File: src/rtl/fpu_mul_sequencer_if.sv
// Operand/result handshake and multiplier-side bundle of the FP multiply sequencer.
interface fpu_mul_sequencer_if;
    logic        flush;
    logic        in_valid;
    logic        in_ready;
    logic [31:0] in_a;
    logic [31:0] in_b;
    logic [31:0] mul_a;
    logic [31:0] mul_b;
    logic        mul_enable;
    logic [31:0] mul_res;
    logic        out_valid;
    logic        out_ready;
    logic [31:0] out_res;
    logic [3:0]  out_flags;
    logic [15:0] op_count;

    modport slave (
        input  flush, in_valid, in_a, in_b, mul_res, out_ready,
        output in_ready, mul_a, mul_b, mul_enable, out_valid, out_res, out_flags, op_count
    );

    modport master (
        output flush, in_valid, in_a, in_b, mul_res, out_ready,
        input  in_ready, mul_a, mul_b, mul_enable, out_valid, out_res, out_flags, op_count
    );
endinterface

File: src/rtl/fpu_mul_sequencer.sv
// Drives a fixed-latency sequential FP multiplier: one operand pair in, wait, capture and
// classify the product, hold it until the consumer takes it.
module fpu_mul_sequencer #(
    parameter int unsigned MUL_LATENCY = 34
) (
    input  logic               clk,
    input  logic               reset,
    fpu_mul_sequencer_if.slave bus
);
    localparam logic [1:0] S_IDLE = 2'd0;
    localparam logic [1:0] S_LOAD = 2'd1;
    localparam logic [1:0] S_WAIT = 2'd2;
    localparam logic [1:0] S_DONE = 2'd3;

    localparam logic [7:0] CNT_LOAD = 8'(MUL_LATENCY - 1);

    // {nan, inf, zero, neg} of an IEEE-754 single
    function automatic logic [3:0] classify(input logic [31:0] v);
        logic [7:0]  e;
        logic [22:0] m;
        e = v[30:23];
        m = v[22:0];
        classify = {(e == 8'hFF) && (m != 23'd0),
                    (e == 8'hFF) && (m == 23'd0),
                    (e == 8'h00) && (m == 23'd0),
                    v[31]};
    endfunction

    logic [1:0]  state_q, state_d;
    logic [7:0]  cnt_q, cnt_d;
    logic [31:0] mul_a_q, mul_a_d;
    logic [31:0] mul_b_q, mul_b_d;
    logic [31:0] res_q, res_d;
    logic [3:0]  flags_q, flags_d;
    logic        valid_q, valid_d;
    logic [15:0] op_count_q, op_count_d;

    always_comb begin
        state_d    = state_q;
        cnt_d      = cnt_q;
        mul_a_d    = mul_a_q;
        mul_b_d    = mul_b_q;
        res_d      = res_q;
        flags_d    = flags_q;
        valid_d    = valid_q;
        op_count_d = op_count_q;

        // flush outranks both the input handshake and the result handshake
        if (bus.flush) begin
            state_d = S_IDLE;
            valid_d = 1'b0;
            cnt_d   = 8'd0;
        end else begin
            case (state_q)
                S_IDLE: begin
                    if (bus.in_valid) begin
                        mul_a_d = bus.in_a;
                        mul_b_d = bus.in_b;
                        state_d = S_LOAD;
                    end
                end
                S_LOAD: begin
                    cnt_d   = CNT_LOAD;
                    state_d = S_WAIT;
                end
                S_WAIT: begin
                    if (cnt_q == 8'd0) begin
                        res_d   = bus.mul_res;
                        flags_d = classify(bus.mul_res);
                        valid_d = 1'b1;
                        state_d = S_DONE;
                    end else begin
                        cnt_d = cnt_q - 8'd1;
                    end
                end
                S_DONE: begin
                    // result data is left in place after consumption
                    if (bus.out_ready) begin
                        valid_d    = 1'b0;
                        op_count_d = op_count_q + 16'd1;
                        state_d    = S_IDLE;
                    end
                end
                default: state_d = S_IDLE;
            endcase
        end
    end

    always_ff @(posedge clk or negedge reset) begin
        if (!reset) begin
            state_q    <= S_IDLE;
            cnt_q      <= 8'd0;
            mul_a_q    <= 32'd0;
            mul_b_q    <= 32'd0;
            res_q      <= 32'd0;
            flags_q    <= 4'd0;
            valid_q    <= 1'b0;
            op_count_q <= 16'd0;
        end else begin
            state_q    <= state_d;
            cnt_q      <= cnt_d;
            mul_a_q    <= mul_a_d;
            mul_b_q    <= mul_b_d;
            res_q      <= res_d;
            flags_q    <= flags_d;
            valid_q    <= valid_d;
            op_count_q <= op_count_d;
        end
    end

    assign bus.in_ready   = (state_q == S_IDLE);
    assign bus.mul_enable = (state_q == S_LOAD);
    assign bus.mul_a      = mul_a_q;
    assign bus.mul_b      = mul_b_q;
    assign bus.out_valid  = valid_q;
    assign bus.out_res    = res_q;
    assign bus.out_flags  = flags_q;
    assign bus.op_count   = op_count_q;

    a_valid_ready_excl: assert property (@(posedge clk) disable iff (!reset)
        !(bus.out_valid && bus.in_ready));
    a_cnt_bound: assert property (@(posedge clk) disable iff (!reset)
        (state_q == S_WAIT) |-> (cnt_q <= CNT_LOAD));
    a_valid_done: assert property (@(posedge clk) disable iff (!reset)
        bus.out_valid |-> (state_q == S_DONE));
endmodule

File: src/flat_wrapper.sv
// flat-port wrapper written by rule: the top's interface ports become plain ports
module fpu_mul_sequencer_flat 
#(
    parameter int unsigned MUL_LATENCY = 34
)
  (clk, reset, bus_flush, bus_in_valid, bus_in_a, bus_in_b, bus_mul_res, bus_out_ready, bus_in_ready, bus_mul_a, bus_mul_b, bus_mul_enable, bus_out_valid, bus_out_res, bus_out_flags, bus_op_count);
  fpu_mul_sequencer_if bus_i ();
  input  logic clk;
  input  logic reset;
  input wire logic [$bits(bus_i.flush)-1:0] bus_flush;
  input wire logic [$bits(bus_i.in_valid)-1:0] bus_in_valid;
  input wire logic [$bits(bus_i.in_a)-1:0] bus_in_a;
  input wire logic [$bits(bus_i.in_b)-1:0] bus_in_b;
  input wire logic [$bits(bus_i.mul_res)-1:0] bus_mul_res;
  input wire logic [$bits(bus_i.out_ready)-1:0] bus_out_ready;
  output wire logic [$bits(bus_i.in_ready)-1:0] bus_in_ready;
  output wire logic [$bits(bus_i.mul_a)-1:0] bus_mul_a;
  output wire logic [$bits(bus_i.mul_b)-1:0] bus_mul_b;
  output wire logic [$bits(bus_i.mul_enable)-1:0] bus_mul_enable;
  output wire logic [$bits(bus_i.out_valid)-1:0] bus_out_valid;
  output wire logic [$bits(bus_i.out_res)-1:0] bus_out_res;
  output wire logic [$bits(bus_i.out_flags)-1:0] bus_out_flags;
  output wire logic [$bits(bus_i.op_count)-1:0] bus_op_count;
  assign bus_i.flush = bus_flush;
  assign bus_i.in_valid = bus_in_valid;
  assign bus_i.in_a = bus_in_a;
  assign bus_i.in_b = bus_in_b;
  assign bus_i.mul_res = bus_mul_res;
  assign bus_i.out_ready = bus_out_ready;
  assign bus_in_ready = bus_i.in_ready;
  assign bus_mul_a = bus_i.mul_a;
  assign bus_mul_b = bus_i.mul_b;
  assign bus_mul_enable = bus_i.mul_enable;
  assign bus_out_valid = bus_i.out_valid;
  assign bus_out_res = bus_i.out_res;
  assign bus_out_flags = bus_i.out_flags;
  assign bus_op_count = bus_i.op_count;
  fpu_mul_sequencer #(.MUL_LATENCY(MUL_LATENCY)) u_core (.clk(clk), .reset(reset), .bus(bus_i));
endmodule
File: config.mk
export PLATFORM = asap7
export DESIGN_NAME = fpu_mul_sequencer_flat
export DESIGN_NICKNAME = d
export VERILOG_FILES = /design/src/rtl/fpu_mul_sequencer_if.sv /design/src/rtl/fpu_mul_sequencer.sv /design/src/flat_wrapper.sv
export SDC_FILE = /design/constraint.sdc
export NUM_CORES = 1
export LEC_CHECK = 0
export ABC_AREA = 1
export BUFFER_PORTS_ARGS = -buffer_cell BUFx4_ASAP7_75t_R
export CORE_MARGIN = 0.5
export CORE_UTILIZATION = 50
export CORNER = BC
export DETAILED_ROUTE_END_ITERATION = 7
export PLACE_DENSITY = 0.77
export SLEW_MARGIN = 5
export SYNTH_ARGS = -nofsm -noshare
export SYNTH_HDL_FRONTEND = slang
export SYNTH_SLANG_ARGS = --single-unit
File: constraint.sdc
# times in ps, capacitances in fF
create_clock -name clk -period 200 [get_ports clk]
set_input_delay 20 -clock clk [delete_from_list [all_inputs] [get_ports clk]]
set_output_delay 20 -clock clk [all_outputs]
set_load 10 [all_outputs]
==> results of run 1 <==
worst paths after layout:
kind | start | endpoint | slack, ps | cells after the start
max | u_core.cnt_q[6] | u_core.bus.out_res[6] | 6 | 7
min in group asynchronous | reset | u_core.bus.mul_a[21] | 3 | 4
max reg2reg | u_core.cnt_q[6] | u_core.bus.out_res[6] | 6 | 7
min reg2reg | u_core.bus.op_count[12] | u_core.bus.op_count[12] | 43 | 1
min | bus_mul_res[1] | u_core.bus.out_res[1] | 3 | 4
max in group asynchronous | reset | u_core.bus.mul_b[25] | 139 | 4
metrics by stage:
stage | util (%) | area [sq um] | total power, W | TNS, ps | worst slack [ps]
6_report | 80.2 | 143 | 0.00648 | 0 | 5.66
5_1_grt | 80.2 | 143 | 0.00664 | -0.949 | -0.416
4_1_cts | 79.8 | 142 | 0.00644 | 0 | 2.46
3_5_place_dp | 68.6 | 122 | 0.00533 | 0 | 9.34
3_3_place_gp | 68.6 | 122 | 0.00531 | 0 | 10.5
2_1_floorplan | - | 97.1 | 0.00438 | 0 | 7.33
synth_stat cells, types with 3 or more instances:
| master | instances |
|---|---|
| XOR2x2 | 10 |
| INVx1 | 134 |
| BUFx3 | 11 |
| AO21x1 | 71 |
| OAI21x1 | 26 |
| NAND2x1 | 26 |
| AND2x2 | 10 |
| NOR2x2 | 3 |
| DFFASRHQNx1 | 126 |
| AO21x2 | 32 |
| BUFx2 | 15 |
| NOR2x1 | 75 |
| NAND3x1 | 6 |
| BUFx6f | 8 |
| OR4x1 | 3 |
| AOI21x1 | 9 |
| AND3x1 | 73 |
routing by layer:
metal  wire length (microns)  share of wire, %  track usage, %
M4                       281                12            4.49
M3                      1190                52            28.9
M5                       121               5.2            4.85
M6                         1             0.043               0
M2                       711                31            28.7
M7                         0                 0               0
sequential cells by signal (all words and copies together) (netlist names):
register,cells
u_core.bus.mul_a,32
u_core.bus.mul_b,32
u_core.bus.out_res,31
u_core.bus.op_count,16
u_core.cnt_q,8
u_core.bus.out_flags,4
u_core.state_q,2
u_core.bus.out_valid,1
cell usage in the layout, fill, tap and decap left out, drive strengths merged, types with 2 or more instances in the layout:
cell type	instances
AND2	12
AND3	73
AND4	2
AO21	103
AOI21	9
BUF	481
DFFASRHQN	126
INV	150
NAND2	27
NAND3	6
NOR2	78
OA21	2
OAI21	26
OR4	3
TIEHI	126
XOR2	10
critical path, cell delays in order, from the launching register on:
cell and delay, ps:
DFFASRHQNx1 50, NAND2x1 13, NOR2x1 14, NAND3x1 22, NOR2x2 25, BUFx6f 26, NOR2x1 12, AO21x2 14
report_power, final:
| group | switching, W | total [W] | internal (W) |
|---|---|---|---|
| clock | 0.000424 | 0.00102 | 0.000595 |
| sequential | 0.000209 | 0.00169 | 0.00148 |
| combinational | 0.00237 | 0.00378 | 0.00141 |
cells by family after synthesis:
family                    synth area share [%]
and+or+nand+nor                           20.2
buffers and inverters                     10.3
xor gates and xnor gates                  1.75
AOI/OAI and AO/OA                         15.6
DFF                                       52.1
other                                   0.0477
area by class of cell:
class | instances | area (sq um)
clock buffers | 21 | 4.07
clock inverters | 11 | 0.977
fillers | 727 | 35.2
inverters | 139 | 6.21
multi-input cells | 355 | 34.4
flip-flops and latches | 126 | 47.8
well taps | 98 | 2.86
tie cells | 126 | 5.51
repair buffers | 460 | 40.9
timing repair:
item | CTS | global route
hold buffers | 200 | 6
setup buffers | 2 | 4
setup endpoints to repair | 2 | 21
gates resized for setup | 0 | 1
pin swaps | 0 | 1
hold endpoints to repair | 136 | 6
==> summary.md, run 1 <==
| Metric | Value |
|---|---|
| DRC | `0` |
| H-tree Lvls | `4` |
| Largest net degree at the start of global routing | `53` |
| Distinct cells, synth | `29` |
| RePlAce Congestion | `0.570` |
| Io pins | `220` |
| Pwr dens | `45400 nW/um^2` |
| Die Wd | `14.5 microns` |
| Syn_area_per_cell | `0.140 sq um` |
| Non-filler cells, final | `1336` |
| Detailed Place HPWL | `1.44 mm` |
| CP Capture Type | `flop` |
| Post-Synthesis Cell Area | `91.6 sq um` |
| Vias/cell | `6.12` |
| Initial core utilization | `51.5%` |
| Worst hold margin | `2.96 ps` |
| Final ANT Viol Nets | `0` |
| GRT overflow | `0` |
| Arrival time at the worst endpoint | `241 ps` |
| Final Max Tran Viols | `0` |
| Root Driver | `BUFx4` |
| CTS max path bufs | `2` |
| VDD IR-drop max | `12.1 mV` |
| Number of CTS-inserted buffers | `17` |
| Least-Margin Pin Slew | `129 ps` |
| Final Cycle Share | `97.2%` |
| Slew margin rel. | `59.8%` |
| Post-synth ARST share | `100%` |
| Wire per inst | `1.73 microns` |
| Critical path required time | `247 ps` |
| Global-route wire length before repair | `3.71 mm` |
| Synth area leaders | `DFFASRHQNx1, NOR2x1, AND3x1` |
| Setup violators final | `0` |
| Share of cells above drive strength 1 | `45.2%` |
| Share of the synthesized area in the top cell type | `52.1%` |
| Fmax | `5150 MHz` |
| Routed vias | `8174` |
| Port buffer count | `219` |
| 1st-pass router iterations | `4` |
| Worst-Skew Late Latency | `61 ps` |
| Number of DRC markers in iteration 0 | `169` |
| P_leak | `74.1 nW` |
| Inst Count DP | `1092` |
| Worst Setup Start Kind | `flop` |
| Synth area leader | `DFFASRHQNx1` |
| Full die area | `211 sq um` |
| # diodes | `0` |
| Synth Register Bits | `126` |
| Total track usage | `13.7%` |
| Crit Path Category | `flop to flop` |
| Skew final | `3.73 ps` |
| Max-Cap Viols | `0` |
| Core area | `178 sq um` |
| Total length of routed wires | `2.31 mm` |
| Clk sink count | `126` |
| Fin. Hold Viols | `0` |
| CP max FO | `22` |
| Post-synthesis sequential area ratio | `52.1%` |
| Post-Synthesis Cells | `655` |
| Run status | `finished, final reports clean` |
| CTS tree | `done` |
| Area growth, synth to finish | `55.7%` |
| Minimum clock period | `194 ps` |
| CTS clk-pin slew, worst paths | `12 ps` |
| Layout net count | `1326` |
| RSZ-0062 raised after global routing | `yes` |
| FP Rows | `49` |
| Main synth FF type | `DFFASRHQNx1` |
| Yosys warns | `1` |
| Hold Crit Class | `input pin to flop` |
| Die height | `14.5 microns` |
| Vias in the first global route | `7819` |
No activity file was read; power rests on OpenSTA's default activity.
==> inputs of run 2 (changes only) <==
==> constraint.sdc (replaced) <==
# times in ps, capacitances in fF
create_clock -name clk -period 250 [get_ports clk]
set_input_delay 25 -clock clk [delete_from_list [all_inputs] [get_ports clk]]
set_output_delay 25 -clock clk [all_outputs]
set_load 10 [all_outputs]
==> summary.md, run 2 (synthesis gave the netlist of run 1 again) <==
| Metric | Value |
|---|---|
| Run status | `finished, final reports clean` |
| M2 WL | `688 microns` |
| Least-Margin Pin Slew | `121 ps` |
| Fmax | `4650 MHz` |
| Final Cycle Share | `86.0%` |
| Worst setup margin | `35.0 ps` |
| Max-Cap Viols | `0` |
| R2R Path End | `u_core.bus.out_res[20]` |
| Final ANT Viol Nets | `0` |
| FP Rows | `49` |
| Slew margin rel. | `62.0%` |
| Vias in the first global route | `7180` |
| Net switching power | `0.00234 W` |
| Setup violators final | `0` |
| RSZ-0062 raised after global routing | `no` |
| Initial core utilization | `51.5%` |
| Clk sink count | `126` |
| # diodes | `0` |
| Worst Setup Start Kind | `flop` |
| Minimum clock period | `215 ps` |
| Reg2Reg Setup Slack | `35 ps` |
| Clk network pwr share | `17.2%` |
| Critical path required time | `296 ps` |
| VDD IR-drop max | `10.3 mV` |
| Worst reg2reg path startpoint | `u_core.state_q[0]` |
| CTS clk-pin slew, worst paths | `11 ps` |
| Full die area | `211 sq um` |
| Skew final | `4.10 ps` |
| Pwr dens | `37800 nW/um^2` |
| WL M3 | `1.03 mm` |
| Arrival time at the worst endpoint | `261 ps` |
| DRC | `0` |
| Final Max Tran Viols | `0` |
| Detailed Place HPWL | `1.43 mm` |
| Logic gate share of total power | `56.2%` |
| Leading cell type in the layout, fill and taps excluded | `BUFx4` |
| Fin util | `76.5%` |
| Total length of routed wires | `2.06 mm` |
| Worst Reg-to-Reg Cells | `7` |
| Root Driver | `BUFx4` |
| CP Capture Type | `flop` |
| WL M4 | `252 microns` |
| Number of fill cells | `894` |
| Worst Hold Path EP | `u_core.bus.mul_b[7]` |
| Die Wd | `14.5 microns` |
| Worst-Skew Late Latency | `61 ps` |
| Io pins | `220` |
| Vias/cell | `5.96` |
| GRT overflow | `0` |
| Setup TNS | `0 ps` |
| Die height | `14.5 microns` |
| Switch share | `45.4%` |
| Sequential Power Share | `26.6%` |
| Hold Path Origin | `bus_in_b[7]` |
| Global-route wire length before repair | `3.34 mm` |
| CTS max path bufs | `2` |
| CTS tree | `done` |
| P_leak | `69.2 nW` |
| Largest net degree at the start of global routing | `51` |
| Area growth, synth to finish | `48.6%` |
| RePlAce Congestion | `0.559` |
| CP max FO | `29` |
| H-tree Lvls | `4` |
| Crit Path Category | `flop to flop` |
| Routed vias | `7433` |
| Hold path depth | `4` |
| 1st-pass router iterations | `4` |
| Share of cells above drive strength 1 | `41.0%` |
| Core area | `178 sq um` |
| Hold Crit Class | `input pin to flop` |
| Total track usage | `12.2%` |
| Power Internal | `0.00281 W` |
| Number of CTS-inserted buffers | `17` |
| Number of DRC markers in iteration 0 | `288` |
| Port buffer count | `219` |
| Fin. Hold Viols | `0` |
| Layout net count | `1238` |
| Most frequent cells in the layout | `BUFx4, BUFx2, INVx1, DFFASRHQNx1, TIEHIx1` |
| Worst slack at placement | `43.0 ps` |
| Wire per inst | `1.65 microns` |
## run 2: critical path, cell delays in order, from the launching register on
cell,delay [ps]
DFFASRHQNx1,66
NAND2x2,24
NOR2x2,12
INVx3,10
NOR2x2,18
BUFx6f,26
NOR2x1,13
AO21x2,14
## run 2: worst max path at each step
stage	from	to	slack [ps]	cells after the start
finish	u_core.state_q[0]	u_core.bus.out_res[20]	35	7
global route	u_core.state_q[1]	bus_mul_enable	27	3
CTS	u_core.state_q[1]	bus_mul_enable	34	3
detailed placement	u_core.state_q[0]	u_core.cnt_q[5]	43	7
global placement	u_core.state_q[0]	u_core.cnt_q[5]	45	7
floorplan	u_core.bus.op_count[4]	u_core.bus.op_count[11]	57	7
## run 2: layout make-up
type / instances / area (sq um) / share of cell area, %
repair buffers: 372 / 33.9 / 24.9
clock buffers: 26 / 5.03 / 3.69
multi-input cells: 355 / 34.4 / 25.3
well taps: 98 / 2.86 / 2.10
tie cells: 126 / 5.51 / 4.05
flip-flops and latches: 126 / 47.8 / 35.1
clock inverters: 6 / 0.510 / 0.375
inverters: 139 / 6.21 / 4.56
## run 2: power groups by stage
| stage | Combinational, W | Sequential (W) | Clock (W) |
|---|---|---|---|
| after floorplan | 0.00216 | 0.00134 | 0 |
| after global placement | 0.00282 | 0.00138 | 0 |
| after detailed placement | 0.00283 | 0.00138 | 0 |
| after CTS | 0.00289 | 0.00137 | 0.000896 |
| after global routing | 0.00297 | 0.00139 | 0.000923 |
| final | 0.00289 | 0.00137 | 0.000887 |
## run 2: metal layers
metal  global-route usage (%)  vias to the layer above  part of all wire, %
M3                       24.1                      548                   50
M4                       4.10                      139                   12
M2                       28.2                     3870                   33
M5                       3.71                        0                  4.2
M1                          -                     2876                    -
M7                          0                        -                    0
M6                          0                        0                    0
## run 2: metrics by stage
stage | power [W] | instance area [sq um] | instances | hold slack [ps]
after floorplan | 0.00350 | 97.1 | 780 | 8.10
after global placement | 0.00420 | 120 | 1076 | 39.5
after detailed placement | 0.00421 | 120 | 1076 | 39.7
after CTS | 0.00515 | 136 | 1243 | 0.499
after global routing | 0.00528 | 136 | 1248 | 0.0371
final | 0.00515 | 136 | 1248 | 3.55
## run 2: what timing repair did
| action | 4_1_cts | 5_1_grt |
|---|---|---|
| hold buffers | 135 | 5 |
| resized for setup | 0 | 0 |
| hold endpoints to repair | 135 | 9 |
| setup endpoints to repair | 0 | 0 |
| setup buffers | 0 | 0 |
